Note: the PDK is modified. The flow below ran on IHP SG13G2 with a modified .lib file, in which the cells' delays, pin capacitances and power were randomly rescaled. The results are therefore not those of the original IHP SG13G2. The other PDK files (.lef, .gds, wire RC) are unchanged.

--- config.mk ---
export PLATFORM = ihp-sg13g2
export DESIGN_NAME = vreg_file_sb
export DESIGN_NICKNAME = d
export VERILOG_FILES = /design/src/rtl/vreg_file_sb_pkg.sv /design/src/rtl/reg_scoreboard.sv /design/src/rtl/vreg_file_sb.sv
export SDC_FILE = /design/constraint.sdc
export NUM_CORES = 1
export LEC_CHECK = 0
export ABC_CLOCK_PERIOD_IN_PS = 1510
export BUFFER_PORTS_ARGS = -buffer_cell sg13g2_buf_1
export CAP_MARGIN = 40
export CELL_PAD_IN_SITES_DETAIL_PLACEMENT = 1
export CELL_PAD_IN_SITES_GLOBAL_PLACEMENT = 1
export CORE_AREA = 18 18 227 230
export CTS_CLUSTER_SIZE = 6
export DETAILED_ROUTE_END_ITERATION = 8
export DIE_AREA = 0 0 245 248
export GPL_TIMING_DRIVEN = 0
export LIB_FILES = /design/modified/sg13g2_stdcell_typ_1p20V_25C.lib
export PLACE_DENSITY = 0.8
export SETUP_SLACK_MARGIN = 0.15
export SLEW_MARGIN = 0
export SYNTH_ARGS = -nofsm -noshare
export SYNTH_HDL_FRONTEND = slang
export SYNTH_SLANG_ARGS = --single-unit
export TNS_END_PERCENT = 50
--- constraint.sdc ---
create_clock -name clk -period 1.51 [get_ports clk]
set_clock_uncertainty 0.05 [all_clocks]
set_input_delay 0.151 -clock clk [delete_from_list [all_inputs] [get_ports clk]]
set_output_delay 0.151 -clock clk [all_outputs]
set_load 0.02 [all_outputs]
--- src/rtl/vreg_file_sb_pkg.sv ---
// Shared definitions for the vector/scalar register file.
// Decode and writeback use the same address and lane-vector types.
package vreg_file_sb_pkg;

  // Default geometry of the register file
  localparam int REG_SIZE = 8;   // bits per lane element / scalar register
  localparam int REG_QTY  = 4;   // registers per bank
  localparam int SEL_BITS = 2;   // index bits per bank
  localparam int VEC_SIZE = 4;   // lanes per vector register

  // Address MSB selects the scalar bank (1) or the vector bank (0)
  localparam int BANK_BIT = SEL_BITS;

  // One full vector register, lane 0 in the least significant bits
  typedef logic [VEC_SIZE*REG_SIZE-1:0] lane_vec_t;

  // Register address: {bank, index}
  typedef logic [SEL_BITS:0] reg_addr_t;

endpackage

--- src/rtl/reg_scoreboard.sv ---
// Pending-write scoreboard: one busy bit per register, hazard stall and
// sticky writeback-error flag. Addresses are {bank, index}; the busy
// output packs the vector bank into the low half.
module reg_scoreboard
  import vreg_file_sb_pkg::*;
#(
  parameter int registerQuantity = REG_QTY,
  parameter int selectionBits    = SEL_BITS
) (
  input  logic                          clk,
  input  logic                          reset,
  input  logic [selectionBits:0]        r_sel1_i,
  input  logic [selectionBits:0]        r_sel2_i,
  input  logic                          rd_en1_i,
  input  logic                          rd_en2_i,
  input  logic                          issue_en_i,
  input  logic [selectionBits:0]        issue_dst_i,
  input  logic                          wr_en_i,
  input  logic [selectionBits:0]        wr_addr_i,
  output logic                          stall_o,
  output logic [2*registerQuantity-1:0] busy_o,
  output logic                          wb_err_o
);

  localparam int DEPTH = 2**selectionBits;
  localparam int NADDR = 2*DEPTH;
  localparam int AW    = selectionBits+1;

  logic [NADDR-1:0] busy_w;   // busy bit per address (0 for unimplemented indices)
  logic [NADDR-1:0] clr_w;    // address cleared by this cycle's writeback
  logic [NADDR-1:0] pend_w;   // busy and not resolved by this cycle's writeback
  logic             stall_w;
  logic             set_en;
  logic             wb_err_q, wb_err_d;

  genvar gi;
  generate
    for (gi = 0; gi < NADDR; gi++) begin : g_bit
      localparam int BANK = gi / DEPTH;
      localparam int IDX  = gi % DEPTH;

      assign clr_w[gi] = wr_en_i && (wr_addr_i == AW'(gi));

      if (IDX < registerQuantity) begin : g_live
        logic bit_q, bit_d;

        // Issue set has priority over a same-cycle writeback clear
        always_comb begin
          bit_d = bit_q;
          if (clr_w[gi]) bit_d = 1'b0;
          if (set_en && (issue_dst_i == AW'(gi))) bit_d = 1'b1;
        end

        // Busy bit register
        always_ff @(posedge clk) begin
          if (reset) bit_q <= 1'b0;
          else       bit_q <= bit_d;
        end

        assign busy_w[gi] = bit_q;
        assign busy_o[BANK*registerQuantity+IDX] = bit_q;
      end else begin : g_dead
        assign busy_w[gi] = 1'b0;
      end
    end
  endgenerate

  // A same-cycle writeback resolves the hazard immediately (bypass)
  assign pend_w  = busy_w & ~clr_w;
  assign stall_w = (rd_en1_i   && pend_w[r_sel1_i]) ||
                   (rd_en2_i   && pend_w[r_sel2_i]) ||
                   (issue_en_i && pend_w[issue_dst_i]);
  assign set_en  = issue_en_i && !stall_w;

  // Sticky flag: writeback landed on a register nobody was waiting for
  always_comb begin
    wb_err_d = wb_err_q;
    if (wr_en_i && !busy_w[wr_addr_i]) wb_err_d = 1'b1;
  end

  // Error flag register, cleared only by reset
  always_ff @(posedge clk) begin
    if (reset) wb_err_q <= 1'b0;
    else       wb_err_q <= wb_err_d;
  end

  assign stall_o  = stall_w;
  assign wb_err_o = wb_err_q;

endmodule

--- src/rtl/vreg_file_sb.sv ---
// Banked vector/scalar register file with two combinational read ports,
// lane-masked vector writes, scalar broadcast, write-to-read bypass and
// an integrated hazard scoreboard.
module vreg_file_sb
  import vreg_file_sb_pkg::*;
#(
  parameter int registerSize     = REG_SIZE,
  parameter int registerQuantity = REG_QTY,
  parameter int selectionBits    = SEL_BITS,
  parameter int vectorSize       = VEC_SIZE
) (
  input  logic                               clk,
  input  logic                               reset,
  input  logic [selectionBits:0]             rSel1,
  input  logic [selectionBits:0]             rSel2,
  input  logic                               rdEn1,
  input  logic                               rdEn2,
  output logic [vectorSize*registerSize-1:0] operand1,
  output logic [vectorSize*registerSize-1:0] operand2,
  input  logic                               regWrEnVec,
  input  logic                               regWrEnSc,
  input  logic [vectorSize-1:0]              laneMask,
  input  logic [selectionBits:0]             regToWrite,
  input  logic [vectorSize*registerSize-1:0] dataIn,
  input  logic                               issueEn,
  input  logic [selectionBits:0]             issueDst,
  output logic                               stall,
  output logic [2*registerQuantity-1:0]      busy,
  output logic                               wbErr
);

  localparam int DEPTH = 2**selectionBits;
  localparam int W     = vectorSize*registerSize;

  logic [DEPTH-1:0]                   idx_valid;
  logic [selectionBits-1:0]           wr_idx;
  logic                               wr_sc, wr_vec, wr_en;
  logic [selectionBits:0]             wr_addr;
  logic [DEPTH-1:0][W-1:0]            vec_all;
  logic [DEPTH-1:0][registerSize-1:0] sc_all;
  logic [1:0][W-1:0]                  op_all;
  logic                               unused_wr_bank;

  // Writeback bank comes from the enables, not from the address MSB
  assign unused_wr_bank = regToWrite[selectionBits];
  assign wr_idx  = regToWrite[selectionBits-1:0];
  assign wr_sc   = regWrEnSc && idx_valid[wr_idx];
  assign wr_vec  = regWrEnVec && !regWrEnSc && idx_valid[wr_idx];
  assign wr_en   = wr_sc || wr_vec;
  assign wr_addr = {regWrEnSc, wr_idx};

  genvar gi;
  generate
    for (gi = 0; gi < DEPTH; gi++) begin : g_store
      assign idx_valid[gi] = (gi < registerQuantity);

      if (gi < registerQuantity) begin : g_live
        logic [W-1:0]            vec_q, vec_d;
        logic [registerSize-1:0] sc_q, sc_d;

        // Apply this cycle's writeback to register gi of each bank
        always_comb begin
          vec_d = vec_q;
          sc_d  = sc_q;
          if (wr_vec && (wr_idx == selectionBits'(gi))) begin
            for (int l = 0; l < vectorSize; l++) begin
              if (laneMask[l]) vec_d[l*registerSize +: registerSize] = dataIn[l*registerSize +: registerSize];
            end
          end
          if (wr_sc && (wr_idx == selectionBits'(gi))) sc_d = dataIn[registerSize-1:0];
        end

        // Register storage
        always_ff @(posedge clk) begin
          if (reset) begin
            vec_q <= '0;
            sc_q  <= '0;
          end else begin
            vec_q <= vec_d;
            sc_q  <= sc_d;
          end
        end

        assign vec_all[gi] = vec_q;
        assign sc_all[gi]  = sc_q;
      end else begin : g_dead
        assign vec_all[gi] = '0;
        assign sc_all[gi]  = '0;
      end
    end

    for (gi = 0; gi < 2; gi++) begin : g_port
      logic [selectionBits:0]   sel;
      logic [selectionBits-1:0] sel_idx;
      logic [W-1:0]             rd;
      logic [registerSize-1:0]  lane_val;

      assign sel     = (gi == 0) ? rSel1 : rSel2;
      assign sel_idx = sel[selectionBits-1:0];

      // Read with bypass: scalars broadcast, unmasked vector lanes keep old data
      always_comb begin
        rd       = '0;
        lane_val = '0;
        if (sel[selectionBits]) begin
          lane_val = sc_all[sel_idx];
          if (wr_sc && (wr_idx == sel_idx)) lane_val = dataIn[registerSize-1:0];
          for (int l = 0; l < vectorSize; l++) rd[l*registerSize +: registerSize] = lane_val;
        end else begin
          rd = vec_all[sel_idx];
          for (int l = 0; l < vectorSize; l++) begin
            if (wr_vec && (wr_idx == sel_idx) && laneMask[l])
              rd[l*registerSize +: registerSize] = dataIn[l*registerSize +: registerSize];
          end
        end
      end

      assign op_all[gi] = rd;
    end
  endgenerate

  assign operand1 = op_all[0];
  assign operand2 = op_all[1];

  reg_scoreboard #(
    .registerQuantity(registerQuantity),
    .selectionBits   (selectionBits)
  ) u_scoreboard (
    .clk        (clk),
    .reset      (reset),
    .r_sel1_i   (rSel1),
    .r_sel2_i   (rSel2),
    .rd_en1_i   (rdEn1),
    .rd_en2_i   (rdEn2),
    .issue_en_i (issueEn),
    .issue_dst_i(issueDst),
    .wr_en_i    (wr_en),
    .wr_addr_i  (wr_addr),
    .stall_o    (stall),
    .busy_o     (busy),
    .wb_err_o   (wbErr)
  );

endmodule
--- ihp-sg13g2_excerpts/config.mk ---
# Excerpt of ihp-sg13g2/config.mk
# The design's config.mk overrides what is set with ?=.
export DONT_USE_CELLS += \
sg13g2_lgcp_1 \
sg13g2_sighold \
sg13g2_slgcp_1 \
sg13g2_dfrbp_2
export MIN_ROUTING_LAYER    ?= Metal2
export MAX_ROUTING_LAYER    ?= Metal5
--- ihp-sg13g2_excerpts/tech.lef ---
# Excerpt of ihp-sg13g2/lef/sg13g2_tech.lef
LAYER Metal2
  TYPE ROUTING ;
  DIRECTION VERTICAL ;
  PITCH 0.48 ;
  WIDTH 0.20 ;
END Metal2
LAYER Metal3
  TYPE ROUTING ;
  DIRECTION HORIZONTAL ;
  PITCH 0.42 ;
  WIDTH 0.20 ;
END Metal3
LAYER Metal4
  TYPE ROUTING ;
  DIRECTION VERTICAL ;
  PITCH 0.48 ;
  WIDTH 0.20 ;
END Metal4
LAYER Metal5
  TYPE ROUTING ;
  DIRECTION HORIZONTAL ;
  PITCH 0.42 ;
  WIDTH 0.20 ;
END Metal5
# Excerpt of ihp-sg13g2/lef/sg13g2_stdcell.lef
SITE CoreSite
  CLASS CORE ;
  SIZE 0.48 BY 3.78 ;
END CoreSite
--- ihp-sg13g2_excerpts/setRC.tcl ---
# Excerpt of ihp-sg13g2/setRC.tcl
# Resistance in kohm and capacitance in pF, per um of wire. Final timing uses extracted values instead.
set_layer_rc -layer Metal2 -resistance 2.53519E-03 -capacitance 1.69121E-04
set_layer_rc -layer Metal3 -resistance 1.54329E-03 -capacitance 1.82832E-04
set_layer_rc -layer Metal4 -resistance 6.31424E-04 -capacitance 1.66454E-04
set_layer_rc -layer Metal5 -resistance 6.84051E-04 -capacitance 8.57431E-05
set_wire_rc -signal -resistance 2.07259E-03 -capacitance 1.73072E-04
set_wire_rc -clock -resistance 2.48603E-03 -capacitance 1.44812E-04
--- ihp-sg13g2_excerpts/modified/cells.lib ---
/* modified .lib (not the original values) */
/* An excerpt, not the whole library; the values are the modified ones that the flow read. Cells:
   for some kinds of gate, the type with the most total area after synthesis of run 1. Some cells of
   the worst setup path after layout of run 1 are included. Delay tables are given for some arcs of
   that path, cut to the rows and columns near its slews and loads. Where several tables fit an
   arc's edges, the slowest sets its delay; tables that set no delay on this path are left out. The
   other tables are samples, cut to their first index points. Other cells, attributes and tables are
   omitted. */
/* /design/modified/sg13g2_stdcell_typ_1p20V_25C.lib (modified) */
library (sg13g2_stdcell_typ_1p20V_25C) {
  delay_model : table_lookup;
  capacitive_load_unit (1,pf);
  leakage_power_unit : "1pW";
  time_unit : "1ns";
  voltage_unit : "1V";
  input_threshold_pct_fall : 50;
  input_threshold_pct_rise : 50;
  nom_voltage : 1.2;
  output_threshold_pct_fall : 50;
  output_threshold_pct_rise : 50;
  slew_lower_threshold_pct_fall : 20;
  slew_lower_threshold_pct_rise : 20;
  slew_upper_threshold_pct_fall : 80;
  slew_upper_threshold_pct_rise : 80;
  power_lut_template (POWER_7x7ds1) {
    variable_1 : input_transition_time;
    variable_2 : total_output_net_capacitance;
  }
  lu_table_template (TIMING_DELAY_7x7ds1) {
    variable_1 : input_net_transition;
    variable_2 : total_output_net_capacitance;
  }
  power_lut_template (passive_POWER_7x1ds1) {
    variable_1 : input_transition_time;
  }
  cell (sg13g2_a21oi_1) {
    area : 9.072;
    cell_leakage_power : 235.823;
    pin (Y) {
      direction : "output";
      function : "!((A1*A2)+B1)";
      max_capacitance : 0.3;
      timing () {
        related_pin : "A1";
        timing_sense : negative_unate;
        timing_type : combinational;
        cell_rise (TIMING_DELAY_7x7ds1) {
          index_1 ("0.0186, 0.0966, 0.174");
          index_2 ("0.001, 0.0234, 0.039");
          values ( \
            "0.0375282, 0.142962, 0.214989", \
            "0.0581182, 0.16893, 0.241295", \
            "0.0693893, 0.190762, 0.264048" \
          );
        }
      }
      internal_power () {
        related_pin : "B1";
        rise_power (POWER_7x7ds1) {
          index_1 ("0.0186, 0.0966");
          index_2 ("0.001, 0.0234, 0.039");
          values ( \
            "0.00260164, 0.00312072, 0.00307284", \
            "0.00253268, 0.00283201, 0.00288773" \
          );
        }
      }
    }
    pin (A1) {
      direction : "input";
      capacitance : 0.0022303;
      rise_capacitance : 0.00220958;
      fall_capacitance : 0.00225102;
    }
    pin (A2) {
      direction : "input";
      capacitance : 0.00225662;
      rise_capacitance : 0.00229091;
      fall_capacitance : 0.00222234;
    }
    pin (B1) {
      direction : "input";
      capacitance : 0.00212993;
      rise_capacitance : 0.00218211;
      fall_capacitance : 0.00207776;
    }
  }
  cell (sg13g2_and2_1) {
    area : 9.072;
    cell_leakage_power : 220.176;
    pin (X) {
      direction : "output";
      function : "(A*B)";
      max_capacitance : 0.3;
      timing () {
        related_pin : "A";
        timing_sense : positive_unate;
        timing_type : combinational;
        cell_rise (TIMING_DELAY_7x7ds1) {
          index_1 ("0.0186, 0.0966, 0.174");
          index_2 ("0.001, 0.0234");
          values ( \
            "0.0596677, 0.121574", \
            "0.0886385, 0.151421", \
            "0.10765, 0.171176" \
          );
        }
      }
    }
    pin (A) {
      direction : "input";
      capacitance : 0.00239001;
      rise_capacitance : 0.00239171;
      fall_capacitance : 0.0023883;
    }
    pin (B) {
      direction : "input";
      capacitance : 0.00238395;
      rise_capacitance : 0.00243413;
      fall_capacitance : 0.00233378;
    }
  }
  cell (sg13g2_buf_1) {
    area : 7.2576;
    cell_leakage_power : 182.023;
    pin (X) {
      direction : "output";
      function : "A";
      max_capacitance : 0.3;
      timing () {
        related_pin : "A";
        timing_sense : positive_unate;
        timing_type : combinational;
        cell_fall (TIMING_DELAY_7x7ds1) {
          index_1 ("0.0186, 0.0966");
          index_2 ("0.001, 0.0234");
          values ( \
            "0.0563872, 0.115443", \
            "0.091465, 0.152086" \
          );
        }
      }
    }
    pin (A) {
      direction : "input";
      capacitance : 0.00160701;
      rise_capacitance : 0.00162784;
      fall_capacitance : 0.00158618;
    }
  }
  cell (sg13g2_dfrbpq_1) {
    area : 48.9888;
    cell_leakage_power : 1061.87;
    pin (Q) {
      direction : "output";
      function : "IQ";
      max_capacitance : 0.3;
      timing () {
        related_pin : "CLK";
        timing_sense : non_unate;
        timing_type : rising_edge;
        cell_rise (TIMING_DELAY_7x7ds1) {
          index_1 ("0.0186, 0.0966");
          index_2 ("0.001, 0.0234");
          values ( \
            "0.0922241, 0.130718", \
            "0.114391, 0.153224" \
          );
        }
      }
    }
    pin (CLK) {
      direction : "input";
      capacitance : 0.00252041;
      rise_capacitance : 0.00270211;
      fall_capacitance : 0.00230842;
      internal_power () {
        rise_power (passive_POWER_7x1ds1) {
          index_1 ("0.0186, 0.0966");
          values ( \
            "0.0112677, 0.0108737" \
          );
        }
      }
    }
    pin (D) {
      direction : "input";
      capacitance : 0.00129185;
      rise_capacitance : 0.00128267;
      fall_capacitance : 0.00130105;
    }
    pin (RESET_B) {
      direction : "input";
      capacitance : 0.00462886;
      rise_capacitance : 0.0046379;
      fall_capacitance : 0.00462133;
    }
    ff (IQ,IQN) {
      clear : "RESET_B'";
      clocked_on : "CLK";
      next_state : "D";
    }
  }
  cell (sg13g2_inv_1) {
    area : 5.4432;
    cell_leakage_power : 90.7246;
    pin (Y) {
      direction : "output";
      function : "!(A)";
      max_capacitance : 0.3;
      timing () {
        related_pin : "A";
        timing_sense : negative_unate;
        timing_type : combinational;
        cell_rise (TIMING_DELAY_7x7ds1) {
          index_1 ("0.0186, 0.0966, 0.174");
          index_2 ("0.001, 0.0234");
          values ( \
            "0.0135727, 0.056032", \
            "0.02629, 0.0840701", \
            "0.0326431, 0.10628" \
          );
        }
      }
    }
    pin (A) {
      direction : "input";
      capacitance : 0.00192119;
      rise_capacitance : 0.00195586;
      fall_capacitance : 0.00188653;
    }
  }
  cell (sg13g2_mux2_1) {
    area : 18.144;
    pin (X) {
      direction : "output";
      function : "(!S*A0)+(S*A1)";
      max_capacitance : 0.3;
      timing () {
        related_pin : "S";
        timing_sense : negative_unate;
        timing_type : combinational;
        when : "(A0 * !A1)";
        cell_rise (TIMING_DELAY_7x7ds1) {
          index_1 ("0.0186, 0.0966");
          index_2 ("0.001, 0.0234");
          values ( \
            "0.108628, 0.173716", \
            "0.139931, 0.205116" \
          );
        }
      }
    }
    pin (A0) {
      direction : "input";
      capacitance : 0.00225225;
      rise_capacitance : 0.00228664;
      fall_capacitance : 0.00221784;
    }
    pin (A1) {
      direction : "input";
      capacitance : 0.00233653;
      rise_capacitance : 0.00237079;
      fall_capacitance : 0.00230228;
    }
    pin (S) {
      direction : "input";
      capacitance : 0.00409075;
      rise_capacitance : 0.00412824;
      fall_capacitance : 0.00405326;
    }
  }
  cell (sg13g2_mux4_1) {
    area : 38.1024;
    cell_leakage_power : 943.899;
    pin (X) {
      direction : "output";
      function : "(A0*(!S0*!S1))+(A1*(S0*!S1))+(A2*(!S0*S1))+(A3*(S0*S1))";
      max_capacitance : 0.3;
      internal_power () {
        related_pin : "S1";
        rise_power (POWER_7x7ds1) {
          index_1 ("0.0186, 0.0966, 0.174");
          index_2 ("0.001, 0.0234, 0.039");
          values ( \
            "0.00810575, 0.00843188, 0.00848169", \
            "0.00842556, 0.00882057, 0.00884652", \
            "0.00872198, 0.00902075, 0.00909923" \
          );
        }
      }
    }
    pin (A0) {
      direction : "input";
      capacitance : 0.00225374;
      rise_capacitance : 0.00228896;
      fall_capacitance : 0.00221853;
    }
    pin (A1) {
      direction : "input";
      capacitance : 0.00223539;
      rise_capacitance : 0.00226845;
      fall_capacitance : 0.00220234;
    }
    pin (A2) {
      direction : "input";
      capacitance : 0.00225265;
      rise_capacitance : 0.00228647;
      fall_capacitance : 0.00221883;
    }
    pin (A3) {
      direction : "input";
      capacitance : 0.00230268;
      rise_capacitance : 0.00233555;
      fall_capacitance : 0.0022698;
    }
    pin (S0) {
      direction : "input";
      capacitance : 0.00668151;
      rise_capacitance : 0.00796283;
      fall_capacitance : 0.00540019;
    }
    pin (S1) {
      direction : "input";
      capacitance : 0.00406462;
      rise_capacitance : 0.00410937;
      fall_capacitance : 0.00401987;
    }
  }
  cell (sg13g2_nand2_1) {
    area : 7.2576;
    cell_leakage_power : 143.805;
    pin (Y) {
      direction : "output";
      function : "!(A*B)";
      max_capacitance : 0.3;
    }
    pin (A) {
      direction : "input";
      capacitance : 0.00187585;
      rise_capacitance : 0.00190297;
      fall_capacitance : 0.00184874;
    }
    pin (B) {
      direction : "input";
      capacitance : 0.00193578;
      rise_capacitance : 0.00201242;
      fall_capacitance : 0.00185913;
    }
  }
  cell (sg13g2_nand2_2) {
    area : 10.8864;
    pin (Y) {
      direction : "output";
      function : "!(A*B)";
      max_capacitance : 0.6;
      timing () {
        related_pin : "B";
        timing_sense : negative_unate;
        timing_type : combinational;
        cell_fall (TIMING_DELAY_7x7ds1) {
          index_1 ("0.0186, 0.0966, 0.174");
          index_2 ("0.001, 0.0468, 0.078");
          values ( \
            "0.0268318, 0.106548, 0.159742", \
            "0.0458844, 0.136122, 0.189889", \
            "0.056581, 0.161362, 0.217565" \
          );
        }
      }
    }
    pin (A) {
      direction : "input";
      capacitance : 0.00363455;
      rise_capacitance : 0.00369474;
      fall_capacitance : 0.00357437;
    }
    pin (B) {
      direction : "input";
      capacitance : 0.00371353;
      rise_capacitance : 0.003869;
      fall_capacitance : 0.00355807;
    }
  }
  cell (sg13g2_nor2_1) {
    area : 7.2576;
    cell_leakage_power : 99.5082;
    pin (Y) {
      direction : "output";
      function : "!(A+B)";
      max_capacitance : 0.3;
    }
    pin (A) {
      direction : "input";
      capacitance : 0.00243254;
      rise_capacitance : 0.00240974;
      fall_capacitance : 0.00245534;
    }
    pin (B) {
      direction : "input";
      capacitance : 0.00233525;
      rise_capacitance : 0.00239422;
      fall_capacitance : 0.00227627;
    }
  }
  cell (sg13g2_nor2_2) {
    area : 10.8864;
    pin (Y) {
      direction : "output";
      function : "!(A+B)";
      max_capacitance : 0.3;
      timing () {
        related_pin : "A";
        timing_sense : negative_unate;
        timing_type : combinational;
        cell_rise (TIMING_DELAY_7x7ds1) {
          index_1 ("0.0186, 0.0966");
          index_2 ("0.001, 0.0234, 0.039");
          values ( \
            "0.0267883, 0.072218, 0.103061", \
            "0.0426551, 0.0930906, 0.124475" \
          );
        }
      }
    }
    pin (A) {
      direction : "input";
      capacitance : 0.00464266;
      rise_capacitance : 0.00460608;
      fall_capacitance : 0.00467923;
    }
    pin (B) {
      direction : "input";
      capacitance : 0.00448346;
      rise_capacitance : 0.0046009;
      fall_capacitance : 0.00436601;
    }
  }
  cell (sg13g2_o21ai_1) {
    area : 9.072;
    cell_leakage_power : 187.427;
    pin (Y) {
      direction : "output";
      function : "!((A1+A2)*B1)";
      max_capacitance : 0.3;
      timing () {
        related_pin : "B1";
        timing_sense : negative_unate;
        timing_type : combinational;
        when : "(!A1 * A2)";
        cell_rise (TIMING_DELAY_7x7ds1) {
          index_1 ("0.0966, 0.174");
          index_2 ("0.001, 0.0234");
          values ( \
            "0.0454927, 0.134003", \
            "0.0568862, 0.16694" \
          );
        }
      }
    }
    pin (A1) {
      direction : "input";
      capacitance : 0.00289953;
      rise_capacitance : 0.00297919;
      fall_capacitance : 0.00281987;
    }
    pin (A2) {
      direction : "input";
      capacitance : 0.00287292;
      rise_capacitance : 0.00303368;
      fall_capacitance : 0.00271215;
    }
    pin (B1) {
      direction : "input";
      capacitance : 0.00276028;
      rise_capacitance : 0.00283767;
      fall_capacitance : 0.00268289;
    }
  }
  cell (sg13g2_or2_1) {
    area : 9.072;
    cell_leakage_power : 194.173;
    pin (X) {
      direction : "output";
      function : "(A+B)";
      max_capacitance : 0.3;
      timing () {
        related_pin : "A";
        timing_sense : positive_unate;
        timing_type : combinational;
        cell_rise (TIMING_DELAY_7x7ds1) {
          index_1 ("0.0186, 0.0966");
          index_2 ("0.001, 0.0234, 0.039");
          values ( \
            "0.0411477, 0.0893089, 0.121015", \
            "0.0682772, 0.11682, 0.148565" \
          );
        }
      }
    }
    pin (A) {
      direction : "input";
      capacitance : 0.00224656;
      rise_capacitance : 0.00223796;
      fall_capacitance : 0.00225515;
    }
    pin (B) {
      direction : "input";
      capacitance : 0.00209038;
      rise_capacitance : 0.00213755;
      fall_capacitance : 0.0020432;
    }
  }
  cell (sg13g2_tiehi) {
    area : 7.2576;
    cell_leakage_power : 87.0991;
    pin (L_HI) {
      direction : "output";
      function : "1";
    }
  }
  cell (sg13g2_xor2_1) {
    area : 14.5152;
    cell_leakage_power : 284.618;
    pin (X) {
      direction : "output";
      function : "(A^B)";
      max_capacitance : 0.3;
      timing () {
        related_pin : "B";
        timing_sense : positive_unate;
        timing_type : combinational;
        when : "!A";
        cell_fall (TIMING_DELAY_7x7ds1) {
          index_1 ("0.0186, 0.0966");
          index_2 ("0.001, 0.0234, 0.039");
          values ( \
            "0.0761066, 0.133363, 0.166443", \
            "0.105447, 0.164062, 0.197424" \
          );
        }
      }
    }
    pin (A) {
      direction : "input";
      capacitance : 0.00494093;
      rise_capacitance : 0.00499974;
      fall_capacitance : 0.00488212;
    }
    pin (B) {
      direction : "input";
      capacitance : 0.00441662;
      rise_capacitance : 0.00448642;
      fall_capacitance : 0.00434683;
    }
  }
}
The following results are with the modified .lib, not the original.
Cells and area after synthesis of run 1, for the excerpt's cell types
{ "synth_cells_by_type": {"columns": ["cell", "count", "area_um2"], "rows": [
  ["dfrbpq_1", 169, 8279.1],
  ["mux4_1", 82, 3124.4],
  ["a21oi_1", 230, 2086.6],
  ["nand2_1", 240, 1741.8],
  ["nor2_1", 210, 1524.1],
  ["o21ai_1", 72, 653.2],
  ["buf_1", 71, 515.3],
  ["mux2_1", 19, 344.7],
  ["inv_1", 42, 228.6],
  ["and2_1", 14, 127.0],
  ["xor2_1", 4, 58.1],
  ["or2_1", 3, 27.2],
  ["tiehi", 1, 7.3],
  ["types not in the excerpt (20)", 129, 1573.0],
  ["all cells", 1286, 20290.4]
]} }

Slew, load and delay along the final worst setup path of run 1
Extracted parasitics: loads include the wires, and delays are computed at the effective capacitance, not at the whole load.
{ "layout_path_start": {"path_kind": "input -> output", "port_arrival_ns": 0.1510} }
{ "layout_path_arcs": {"columns": ["cell", "pins", "edges", "wire_delay_in_ns", "in_slew_ns", "load_pF", "cell_delay_ns"], "rows": [
  ["buf_16", "A->X", "fall->fall", 0.0001, 0.0003, 0.0316, 0.0638],
  ["buf_16", "A->X", "fall->fall", 0.0013, 0.0226, 0.0228, 0.0737],
  ["buf_16", "A->X", "fall->fall", 0.0005, 0.0218, 0.0195, 0.0727],
  ["xor2_1", "B->X", "fall->fall", 0.0001, 0.0211, 0.0091, 0.0976],
  ["buf_1", "A->X", "fall->fall", 0.0000, 0.0683, 0.0078, 0.0970],
  ["nor2_2", "A->Y", "fall->rise", 0.0001, 0.0368, 0.0085, 0.0460],
  ["nand2_2", "B->Y", "rise->fall", 0.0001, 0.0426, 0.0092, 0.0476],
  ["buf_8", "A->X", "fall->fall", 0.0001, 0.0352, 0.0411, 0.0907],
  ["buf_1", "A->X", "fall->fall", 0.0010, 0.0324, 0.0113, 0.0898],
  ["mux2_1", "S->X", "fall->rise", 0.0002, 0.0468, 0.0184, 0.1704],
  ["nand2_2", "B->Y", "rise->fall", 0.0005, 0.0836, 0.0656, 0.1625],
  ["o21ai_1", "B1->Y", "fall->rise", 0.0011, 0.1668, 0.0147, 0.1217],
  ["buf_2", "A->X", "rise->rise", 0.0003, 0.1661, 0.0238, 0.1617]
]} }
{ "layout_path_end": {"t_arrival_ns": 1.4522, "t_required_ns": 1.3090, "setup_slack_ns": -0.1432} }

The following results are with the modified .lib, not the original.
==> results.yml, run 1 <==
status:
  status: "finished, violations left"
  violations: "max-fanout violations, negative setup slack"
clocking:
  cts_buffers: 49
  clock_latency_ns: 0.36
  cts_root_buf: "buf_8"
  htreeDepth: 5
  clk_path_buf_depth: 3
  cts_tree: "built"
  cts.sinks: 169
  clk_pin_slew_ns: 0.03
global_routing:
  grt_max_degree: 17
  use_metal3_pct: 21.5
  grt_pass1_vias: 11800
  grt_pass1_wl_mm: 100
  grt_busiest_layer: "Metal2"
  use_metal4_pct: 2.04
  overflow: 0
  track_usage_pct: 14.9
  metal2_usage_pct: 38.3
  antenna_found_initial: 0
yosys:
  ys_seq_area_share_pct: 40.8
  synth_area_leaders: "dfrbpq_1 41%, mux4_1 15%, a21oi_1 10%"
  synth_cell_type_count: 33
  synth_top_area_cell: "dfrbpq_1"
  syn-cell-area_mm2: 0.0203
  synth_ff_type: "dfrbpq_1"
  synth.avg_cell_area_um2: 15.8
  yosys_warnings: 1
  synth_commonest_cells: "240 x nand2_1, 230 x a21oi_1, 210 x nor2_1"
  synth_most_common_cell: "nand2_1"
  synth_top_area_share_pct: 40.8
  synth_cells: 1286
  synth-seq-cells: 169
finish:
  final_layout_size_suffix_gt1_share_pct: 20.3
  num_antenna_cells: 0
  final_cells: 1826
  area_growth_pct: 37.5
  fin_area_mm2: 0.0279
  post-route-util_pct: 64.4
  nets: 1874
power_and_ir_drop:
  cellPowerDensity_mw_per_mm2: 421
  leakage_nw: 1560
  peakVddDrop_v: 0.00648
worst_setup_path:
  end_kind: "output pin"
  reg2reg_to: "u_scoreboard.g_bit[4].g_live.bit_q"
  critPathRequiredTime_ns: 1.31
  r2r-start: "u_scoreboard.g_bit[4].g_live.bit_q"
  rrSetupSlack_ns: 0.41
  worstRegToRegCells: 8
  cp-start-kind: "input pin"
  crit_arrival_ns: 1.45
  worstPathMaxFanout: 8
  crit_type: "input pin to output pin"
sta:
  drv_fanout: 1
  fin_crit_sh_pct: 109
  grt_setup_unrepaired: "yes"
  slew_viol_final: 0
  finalSetupTns_ns: -2.38
  finalCriticalPeriod_ns: 1.65
  maxSlewHeadroom_pct: 85.6
  fmax_mhz: 605
  worst_slew_pin_slew_ns: 0.362
  timing.final.ws_setup_ns: -0.143
  hold_viol: 0
  setup_violations: 54
routing:
  first_pass_iters: 5
  drtIter0Drc: 1056
  via_per_inst: 6.79
  ant_nets: 0
  vias: 12400
  drc_errors: 0
  wl_mm: 73.5
  wl_per_cell_um: 40.2
die:
  tap_cells: 0
  die_y_um: 248
  ios: 129
  initial_utilization_pct: 46.8
  rows: 55
  core-area_mm2: 0.0433
  die_w_um: 245
  die_area_mm2: 0.0608
worst_hold_path:
  min_path_type: "input pin to flip-flop"
  min_path_cells: 5
  min_from: "issueEn"
  hold_path_end: "u_scoreboard.g_bit[3].g_live.bit_q"
place:
  place_hpwl_mm: 48.0
  globalplace.congestion: 0.518
  dpl_cell_area_mm2: 0.0229
  dp_cells: 1640
  port_buffers: 104
run:
  cap_violations: 0
-- cells by family after synthesis --
kind of cell    count (synthesis)  synth area share, %
buf+inv                       180                 7.95
compound gates                318                 14.5
simple gates                  512                 19.2
xor+xnor                        5                0.358
flops                         169                 40.8
other cells                     1               0.0358
mux                           101                 17.1
-- cells in the final DEF (no fill, tap or decap), types with 5 or more instances in the layout --
cell type and n:
a21o_1 9, a21oi_1 195, a21oi_2 35, a221oi_1 6
and2_1 13, buf_1 202, buf_16 42, buf_2 122
buf_4 27, buf_8 82, dfrbpq_1 169, dlygate4sd3_1 34
inv_1 42, mux2_1 19, mux4_1 82, nand2_1 215
nand2_2 25, nand2b_1 8, nand3_1 5, nor2_1 178
nor2_2 32, nor2b_1 8, nor3_1 10, o21ai_1 72
tiehi 169
-- what timing repair did --
action	CTS	global route
endpoints found under the setup margin	72	65
endpoints found under the hold margin	108	0
resized for setup	295	66
setup buffers	54	39
hold buffers	35	0
pin swaps	27	20
cloned	0	0
-- stage by stage --
stage / hold WS [ns] / total power [W] / setup slack (ns)
after detailed placement: 0.133 / 0.00749 / -0.758
after global routing: 0.0226 / 0.0120 / -0.156
after floorplan: 0.122 / 0.00709 / 0.361
final: 0.0451 / 0.0118 / -0.143
after global placement: 0.129 / 0.00741 / -0.183
after CTS: 0.00718 / 0.0116 / -0.0775
-- how the worst max path moves through the flow --
stage | start | endpoint | slack, ns | depth (start not counted)
floorplan | rSel2[0] | operand2[10] | 0.36 | 6
global placement | rSel2[1] | operand2[4] | -0.18 | 7
detailed placement | rSel1[0] | operand1[4] | -0.76 | 9
CTS | regToWrite[0] | operand1[31] | -0.08 | 13
global route | regToWrite[1] | stall | -0.16 | 12
finish | regToWrite[0] | operand1[25] | -0.14 | 13
-- final cells by class --
class | count | area, um^2
clock buffer | 58 | 1630
timing repair buffer | 314 | 4000
tie | 169 | 1230
fill | 2753 | 15400
buffer | 138 | 1740
inverter | 42 | 229
sequential | 169 | 8280
multi-input combinational | 936 | 10800
-- layer usage --
| layer | up-vias | share of wire [%] | wire (um) |
|---|---|---|---|
| Metal3 | 771 | 40 | 29400 |
| Metal2 | 6076 | 50 | 36800 |
| Metal5 | - | 0.38 | 279 |
| Metal1 | 5515 | - | - |
| Metal4 | 40 | 9.6 | 7040 |
-- power breakdown --
group	internal [W]	total, W	switching, W
clock network	0.00258	0.00403	0.00145
logic	0.000660	0.00142	0.000758
registers	0.00628	0.00631	0.0000366
total	0.00951	0.0118	0.00224
-- flip-flops by register name (all words and copies together) (netlist names) --
register	cells
u_scoreboard.wb_err_o	1
g_store.g_live.vec_q	128
u_scoreboard.g_bit.g_live.bit_q	8
g_store.g_live.sc_q	32
-- worst max-delay path: stages --
cell and delay, ns:
buf_16 0.06, buf_16 0.07, buf_16 0.07, xor2_1 0.10
buf_1 0.10, nor2_2 0.05, nand2_2 0.05, buf_8 0.09
buf_1 0.09, mux2_1 0.17, nand2_2 0.16, o21ai_1 0.12
buf_2 0.16
Power figures use the tool's default switching activity.
==> run 2: changes to the inputs <==
--- a/config.mk
+++ b/config.mk
@@ -5,18 +5,18 @@
 export SDC_FILE = /design/constraint.sdc
 export NUM_CORES = 1
 export LEC_CHECK = 0
-export ABC_CLOCK_PERIOD_IN_PS = 1510
+export ABC_CLOCK_PERIOD_IN_PS = 1500
 export BUFFER_PORTS_ARGS = -buffer_cell sg13g2_buf_1
 export CAP_MARGIN = 40
 export CELL_PAD_IN_SITES_DETAIL_PLACEMENT = 1
 export CELL_PAD_IN_SITES_GLOBAL_PLACEMENT = 1
-export CORE_AREA = 18 18 227 230
+export CORE_AREA = 18 18 237 240
 export CTS_CLUSTER_SIZE = 6
 export DETAILED_ROUTE_END_ITERATION = 8
-export DIE_AREA = 0 0 245 248
+export DIE_AREA = 0 0 255 258
 export GPL_TIMING_DRIVEN = 0
 export LIB_FILES = /design/modified/sg13g2_stdcell_typ_1p20V_25C.lib
-export PLACE_DENSITY = 0.8
+export PLACE_DENSITY = 0.76
 export SETUP_SLACK_MARGIN = 0.15
 export SLEW_MARGIN = 0
 export SYNTH_ARGS = -nofsm -noshare
==> constraint.sdc (replaced) <==
create_clock -name clk -period 1.5 [get_ports clk]
set_clock_uncertainty 0.05 [all_clocks]
set_input_delay 0.15 -clock clk [delete_from_list [all_inputs] [get_ports clk]]
set_output_delay 0.15 -clock clk [all_outputs]
set_load 0.02 [all_outputs]
The following results are with the modified .lib, not the original.
==> run 2 against run 1 <==
Compared with the run above:
- the run still ends with max-fanout violations, negative setup slack unresolved
- utilization decreased by 5.5 points
- power increased by 0.69%
- global-route usage decreased by 1.4 points
- count of clock-buffer cells in the layout unchanged
- design area increased by 1.1%
- final cell count unchanged
==> results.yml, run 2 (synthesis results as in run 1) <==
sta:
  slew_viol_final: 0
  setup_violations: 31
  hold_viol: 0
  maxSlewHeadroom_pct: 86.3
  fin_crit_sh_pct: 105
  worst_slew_pin_slew_ns: 0.344
  drv_fanout: 1
  holdWs_ns: 0.0350
  grt_setup_unrepaired: "yes"
  timing.final.ws_setup_ns: -0.0696
  fmax_mhz: 637
  finalCriticalPeriod_ns: 1.57
worst_hold_path:
  min_from: "issueDst[2]"
  min_path_type: "input pin to flip-flop"
place:
  dpl_worst_slack_ns: -0.719
  globalplace.congestion: 0.510
  place_hpwl_mm: 48.6
  port_buffers: 104
  dp_cells: 1640
routing:
  via_per_inst: 6.50
  drc_errors: 0
  vias: 11900
  drtIter0Drc: 911
  wl_per_cell_um: 38.8
  first_pass_iters: 5
  wl_mm: 70.8
  ant_nets: 0
finish:
  final_common_cell: "nand2_1"
  final_cells: 1826
  largest_reg_flops: 128
  num_antenna_cells: 0
  area_growth_pct: 39.1
  top_register: "g_store.g_live.vec_q"
  final_cell_mix: "213 x nand2_1, 193 x buf_1, 191 x a21oi_1"
  nets: 1874
  top_regs: "g_store.g_live.vec_q (128), g_store.g_live.sc_q (32), u_scoreboard.g_bit.g_live.bit_q (8)"
  post-route-util_pct: 58.9
  final_layout_size_suffix_gt1_share_pct: 21.1
clocking:
  cts_buffers: 49
  clock_latency_ns: 0.36
  clk_pin_slew_ns: 0.04
  htreeDepth: 5
  clk_path_buf_depth: 3
  cts_root_buf: "buf_8"
  cts.sinks: 169
  cts_tree: "built"
worst_setup_path:
  worstPathMaxFanout: 8
  endpoint: "operand1[11]"
  cp-start-kind: "input pin"
  reg2reg_to: "u_scoreboard.g_bit[5].g_live.bit_q"
  worstRegToRegCells: 7
  crit_arrival_ns: 1.37
  crit_type: "input pin to output pin"
  end_kind: "output pin"
  crit_start: "regToWrite[0]"
  rrSetupSlack_ns: 0.54
  critPathRequiredTime_ns: 1.30
  r2r-start: "u_scoreboard.g_bit[4].g_live.bit_q"
status:
  violations: "max-fanout violations, negative setup slack"
  status: "finished, violations left"
die:
  ios: 129
  rows: 58
  die_area_mm2: 0.0658
  initial_utilization_pct: 42.4
  tap_cells: 0
  die_w_um: 255
  die_y_um: 258
  core-area_mm2: 0.0479
power_and_ir_drop:
  leakage_nw: 1970
  peakVddDrop_v: 0.00500
  cellPowerDensity_mw_per_mm2: 420
global_routing:
  grt_max_degree: 17
  overflow: 0
  grt_pass1_wl_mm: 97.6
  track_usage_pct: 13.6
  antenna_found_initial: 0
  grt_pass1_vias: 11500
run:
  cap_violations: 0
## run 2: cell count changes in the layout (fill, tap and decap cells not counted), moves of 4 or more
| cell | previous run | this run |
|---|---|---|
| buf_4 | 27 | 22 |
| buf_8 | 82 | 90 |
| buf_16 | 42 | 47 |
| a21oi_1 | 195 | 191 |
| buf_1 | 202 | 193 |
| a21oi_2 | 35 | 39 |
## run 2: critical path, cell delays in order
cell	delay, ns
buf_16	0.06
buf_16	0.07
buf_16	0.07
xor2_1	0.10
nor3_2	0.12
buf_1	0.11
nand2_2	0.05
buf_8	0.10
buf_16	0.08
buf_16	0.08
buf_1	0.08
a21oi_2	0.06
o21ai_1	0.09
buf_2	0.15
## run 2: per-stage QoR
step / power [W] / setup TNS (ns) / cell area, um^2
floorplan: 0.00713 / 0 / 21500
global placement: 0.00747 / -7.56 / 22300
detailed placement: 0.00754 / -44.14 / 22900
CTS: 0.0117 / -0.214 / 27300
global route: 0.0121 / -3.30 / 28200
finish: 0.0118 / -0.874 / 28200
## run 2: area by class of cell
cell class / instances / area [um^2]
Buffer: 138 / 1800
Clock buffer: 58 / 1630
Fill cell: 3115 / 19700
Inverter: 42 / 229
Multi-Input combinational cell: 936 / 10800
Sequential cell: 169 / 8280
Tie cell: 169 / 1230
Timing Repair Buffer: 314 / 4220
## run 2: per-layer routing
metal / global-route usage [%] / wire (um)
Metal5: 0 / 29
Metal4: 1.14 / 5150
Metal3: 20.2 / 29300
Metal2: 34.7 / 36300
## run 2: power by group
| part | internal [W] | switching (W) |
|---|---|---|
| sequential | 0.00632 | 0.0000335 |
| clock | 0.00260 | 0.00145 |
| combinational | 0.000679 | 0.000758 |
| total | 0.00959 | 0.00225 |
## run 2: how the worst min path moves through the flow
stage,slack (ns),to,depth (start not counted)
6_report,0.03,u_scoreboard.g_bit[0].g_live.bit_q,5
4_1_cts,0.02,u_scoreboard.g_bit[0].g_live.bit_q,5
3_5_place_dp,0.13,g_store[2].g_live.vec_q[17],2
3_3_place_gp,0.13,g_store[1].g_live.sc_q[4],2
2_1_floorplan,0.12,g_store[1].g_live.vec_q[10],2
5_1_grt,0.05,u_scoreboard.g_bit[3].g_live.bit_q,5
## run 2: timing repair
item | in CTS | in global routing
endpoints found under the setup margin | 72 | 79
setup buffers | 60 | 33
endpoints found under the hold margin | 105 | 0
pin swaps | 27 | 22
hold buffers | 35 | 0
resized for setup | 280 | 110
==> run 3: changes to the inputs <==
--- a/config.mk
+++ b/config.mk
@@ -10,16 +10,17 @@
 export CAP_MARGIN = 40
 export CELL_PAD_IN_SITES_DETAIL_PLACEMENT = 1
 export CELL_PAD_IN_SITES_GLOBAL_PLACEMENT = 1
-export CORE_AREA = 18 18 237 240
+export CORE_AREA = 18 18 235 238
 export CTS_CLUSTER_SIZE = 6
 export DETAILED_ROUTE_END_ITERATION = 8
-export DIE_AREA = 0 0 255 258
+export DIE_AREA = 0 0 253 256
 export GPL_TIMING_DRIVEN = 0
 export LIB_FILES = /design/modified/sg13g2_stdcell_typ_1p20V_25C.lib
-export PLACE_DENSITY = 0.76
+export PLACE_DENSITY = 0.78
 export SETUP_SLACK_MARGIN = 0.15
 export SLEW_MARGIN = 0
 export SYNTH_ARGS = -nofsm -noshare
 export SYNTH_HDL_FRONTEND = slang
+export SYNTH_HIERARCHICAL = 1
 export SYNTH_SLANG_ARGS = --single-unit
 export TNS_END_PERCENT = 50
The following results are with the modified .lib, not the original.
==> run 3 against run 2 <==
Compared with the run above:
- the run still ends with max-fanout violations, negative setup slack unresolved
- setup slack gained 0.058 ns
- clock power rose by 1%
- sequential cell count unchanged
- sequential power is essentially flat
- critical path type is now input pin to flip-flop
==> results.yml, run 3 <==
run:
  cap_violations: 0
yosys:
  synth_most_common_cell: "nand2_1"
  syn-cell-area_mm2: 0.0205
  synth_area_leaders: "dfrbpq_1 40%, mux4_1 16%, a21oi_1 13%"
  synth_top_area_share_pct: 40.4
  synth.avg_cell_area_um2: 16.3
  synth_commonest_cells: "315 x nand2_1, 285 x a21oi_1, 169 x dfrbpq_1"
  synth_top_area_cell: "dfrbpq_1"
  synth_cells: 1260
  synth_cell_type_count: 36
  synth_ff_type: "dfrbpq_1"
  synth-seq-cells: 169
  ys_seq_area_share_pct: 40.4
  yosys_warnings: 4
die:
  die_y_um: 256
  initial_utilization_pct: 43.9
  core-area_mm2: 0.0466
  tap_cells: 0
  die_w_um: 253
  die_area_mm2: 0.0648
  ios: 129
  rows: 57
routing:
  wl_mm: 75.1
  ant_nets: 0
  drtIter0Drc: 1166
  metal2Wirelength_mm: 36.6
  wl_per_cell_um: 42.1
  dr_wl_metal4_mm: 8.16
  first_pass_iters: 5
  drc_errors: 0
  vias: 12300
  via_per_inst: 6.88
  wl_metal3_mm: 30.0
global_routing:
  grt_pass1_wl_mm: 99.4
  track_usage_pct: 13.9
  grt_max_degree: 17
  antenna_found_initial: 0
  grt_pass1_vias: 11700
  overflow: 0
sta:
  setup_violations: 1
  maxSlewHeadroom_pct: 81.8
  finalCriticalPeriod_ns: 1.51
  worst_slew_pin_slew_ns: 0.457
  fin_crit_sh_pct: 101
  fmax_mhz: 662
  finalSetupTns_ns: -0.0115
  timing.final.ws_setup_ns: -0.0115
  drv_fanout: 1
  grt_setup_unrepaired: "yes"
  hold_viol: 0
  slew_viol_final: 0
worst_setup_path:
  worstPathMaxFanout: 5
  crit_arrival_ns: 1.76
  crit_type: "input pin to flip-flop"
  cp-start-kind: "input pin"
  end_kind: "flip-flop"
  critPathRequiredTime_ns: 1.75
finish:
  top_regs: "g_store.g_live.vec_q (128), g_store.g_live.sc_q (32), u_scoreboard/g_bit.g_live.bit_q (8)"
  final_cell_mix: "311 x nand2_1, 219 x a21oi_1, 204 x buf_1"
  nets: 1833
  largest_reg_flops: 128
  area_growth_pct: 40.6
  num_antenna_cells: 0
  top_register: "g_store.g_live.vec_q"
  final_layout_size_suffix_gt1_share_pct: 21.8
  final_cells: 1785
  final_common_cell: "nand2_1"
clocking:
  cts_buffers: 49
  clk_pin_slew_ns: 0.04
  cts.sinks: 169
  clk_path_buf_depth: 3
  clock_latency_ns: 0.37
  cts_tree: "built"
  htreeDepth: 5
  cts_root_buf: "buf_8"
power_and_ir_drop:
  leakage_nw: 1860
  finalPower_w: 0.0123
  cellPowerDensity_mw_per_mm2: 428
  peakVddDrop_v: 0.00683
worst_hold_path:
  min_path_type: "input pin to flip-flop"
place:
  place_hpwl_mm: 48.6
  globalplace.congestion: 0.504
  dp_cells: 1591
  port_buffers: 93
status:
  violations: "max-fanout violations, negative setup slack"
  status: "finished, violations left"
## run 3: cell count changes after synthesis, sizes merged, moves of 10 or more
| cell | before | now |
|---|---|---|
| nor2 | 210 | 13 |
| nand2 | 240 | 315 |
| o21ai | 72 | 6 |
| nand2b | 10 | 72 |
| a21oi | 230 | 286 |
| inv | 42 | 15 |
| nand4 | 1 | 17 |
| a221oi | 6 | 21 |
| nor2b | 8 | 21 |
| nor3 | 12 | 24 |
| mux2 | 19 | 9 |
## run 3: final timing paths
path	start	to	slack, ns	cells after the start
worst min register to register	g_store[0].g_live.vec_q[16]	g_store[0].g_live.vec_q[16]	0.13	2
worst max-delay path	regWrEnSc	u_scoreboard/g_bit[3].g_live.bit_q	-0.01	23
worst min-delay path	dataIn[7]	g_store[3].g_live.vec_q[7]	0.03	4
worst max register to register	u_scoreboard/g_bit[3].g_live.bit_q	u_scoreboard/g_bit[3].g_live.bit_q	0.01	18
## run 3: cells by family (layout without fill, tap and decap cells)
logic type | Yosys count | after routing | share of synthesized area, %
AOI/OAI and AO/OA | 325 | 325 | 15.2
xor gates and xnor gates | 8 | 8 | 0.567
buffers and inverters | 158 | 516 | 6.56
DFF | 169 | 169 | 40.4
muxes | 93 | 93 | 16.4
other | 2 | 169 | 0.0709
and+or+nand+nor | 505 | 505 | 20.8
## run 3: critical path: stages
cell	delay (ns)
buf_16	0.06
buf_16	0.07
buf_16	0.07
or2_2	0.12
nand2_2	0.03
o21ai_1	0.05
buf_1	0.08
buf_1	0.07
buf_1	0.07
buf_1	0.07
buf_1	0.07
buf_1	0.07
buf_1	0.07
buf_1	0.07
buf_1	0.08
buf_1	0.07
buf_2	0.08
buf_8	0.08
buf_8	0.07
buf_8	0.07
buf_8	0.07
nor2_2	0.04
a21o_1	0.06
## run 3: final cells by class
| cell class | instances | area [um^2] |
|---|---|---|
| multi-input cells | 931 | 11200 |
| fillers | 2931 | 17800 |
| clock buffers | 58 | 1630 |
| inverters | 15 | 81.6 |
| repair buffers | 300 | 4620 |
| plain buffers | 143 | 1680 |
| tie cells | 169 | 1230 |
| flip-flops and latches | 169 | 8310 |
## run 3: metrics by stage
step                      area, um^2  util, %  hold slack, ns  setup slack [ns]
final                          28800     61.7          0.0331           -0.0115
after global routing           28800     61.7          0.0260           -0.0325
after global placement         22400     48.0           0.122            -0.585
after detailed placement       22900     49.1           0.123            -0.875
after floorplan                21700        -           0.123             0.281
after CTS                      27000     57.8          0.0111             0.123
## run 3: timing repair
item,CTS,global route
gates resized for setup,219,207
gates cloned,0,0
hold buffers,27,0
setup buffers,85,24
pin swaps,40,31
endpoints found under the hold margin,102,0
setup endpoints to repair,65,66
## run 3: routing by layer
metal	up-vias	track usage [%]	part of all wire, %
Metal5	-	0	0.33
Metal4	47	1.74	11
Metal1	5525	-	-
Metal3	823	20.2	40
Metal2	5892	35.8	49
## run 3: power breakdown
group | switching (W) | internal [W]
registers | 0.0000343 | 0.00632
logic | 0.000941 | 0.000918
clock network | 0.00149 | 0.00260
total | 0.00247 | 0.00984
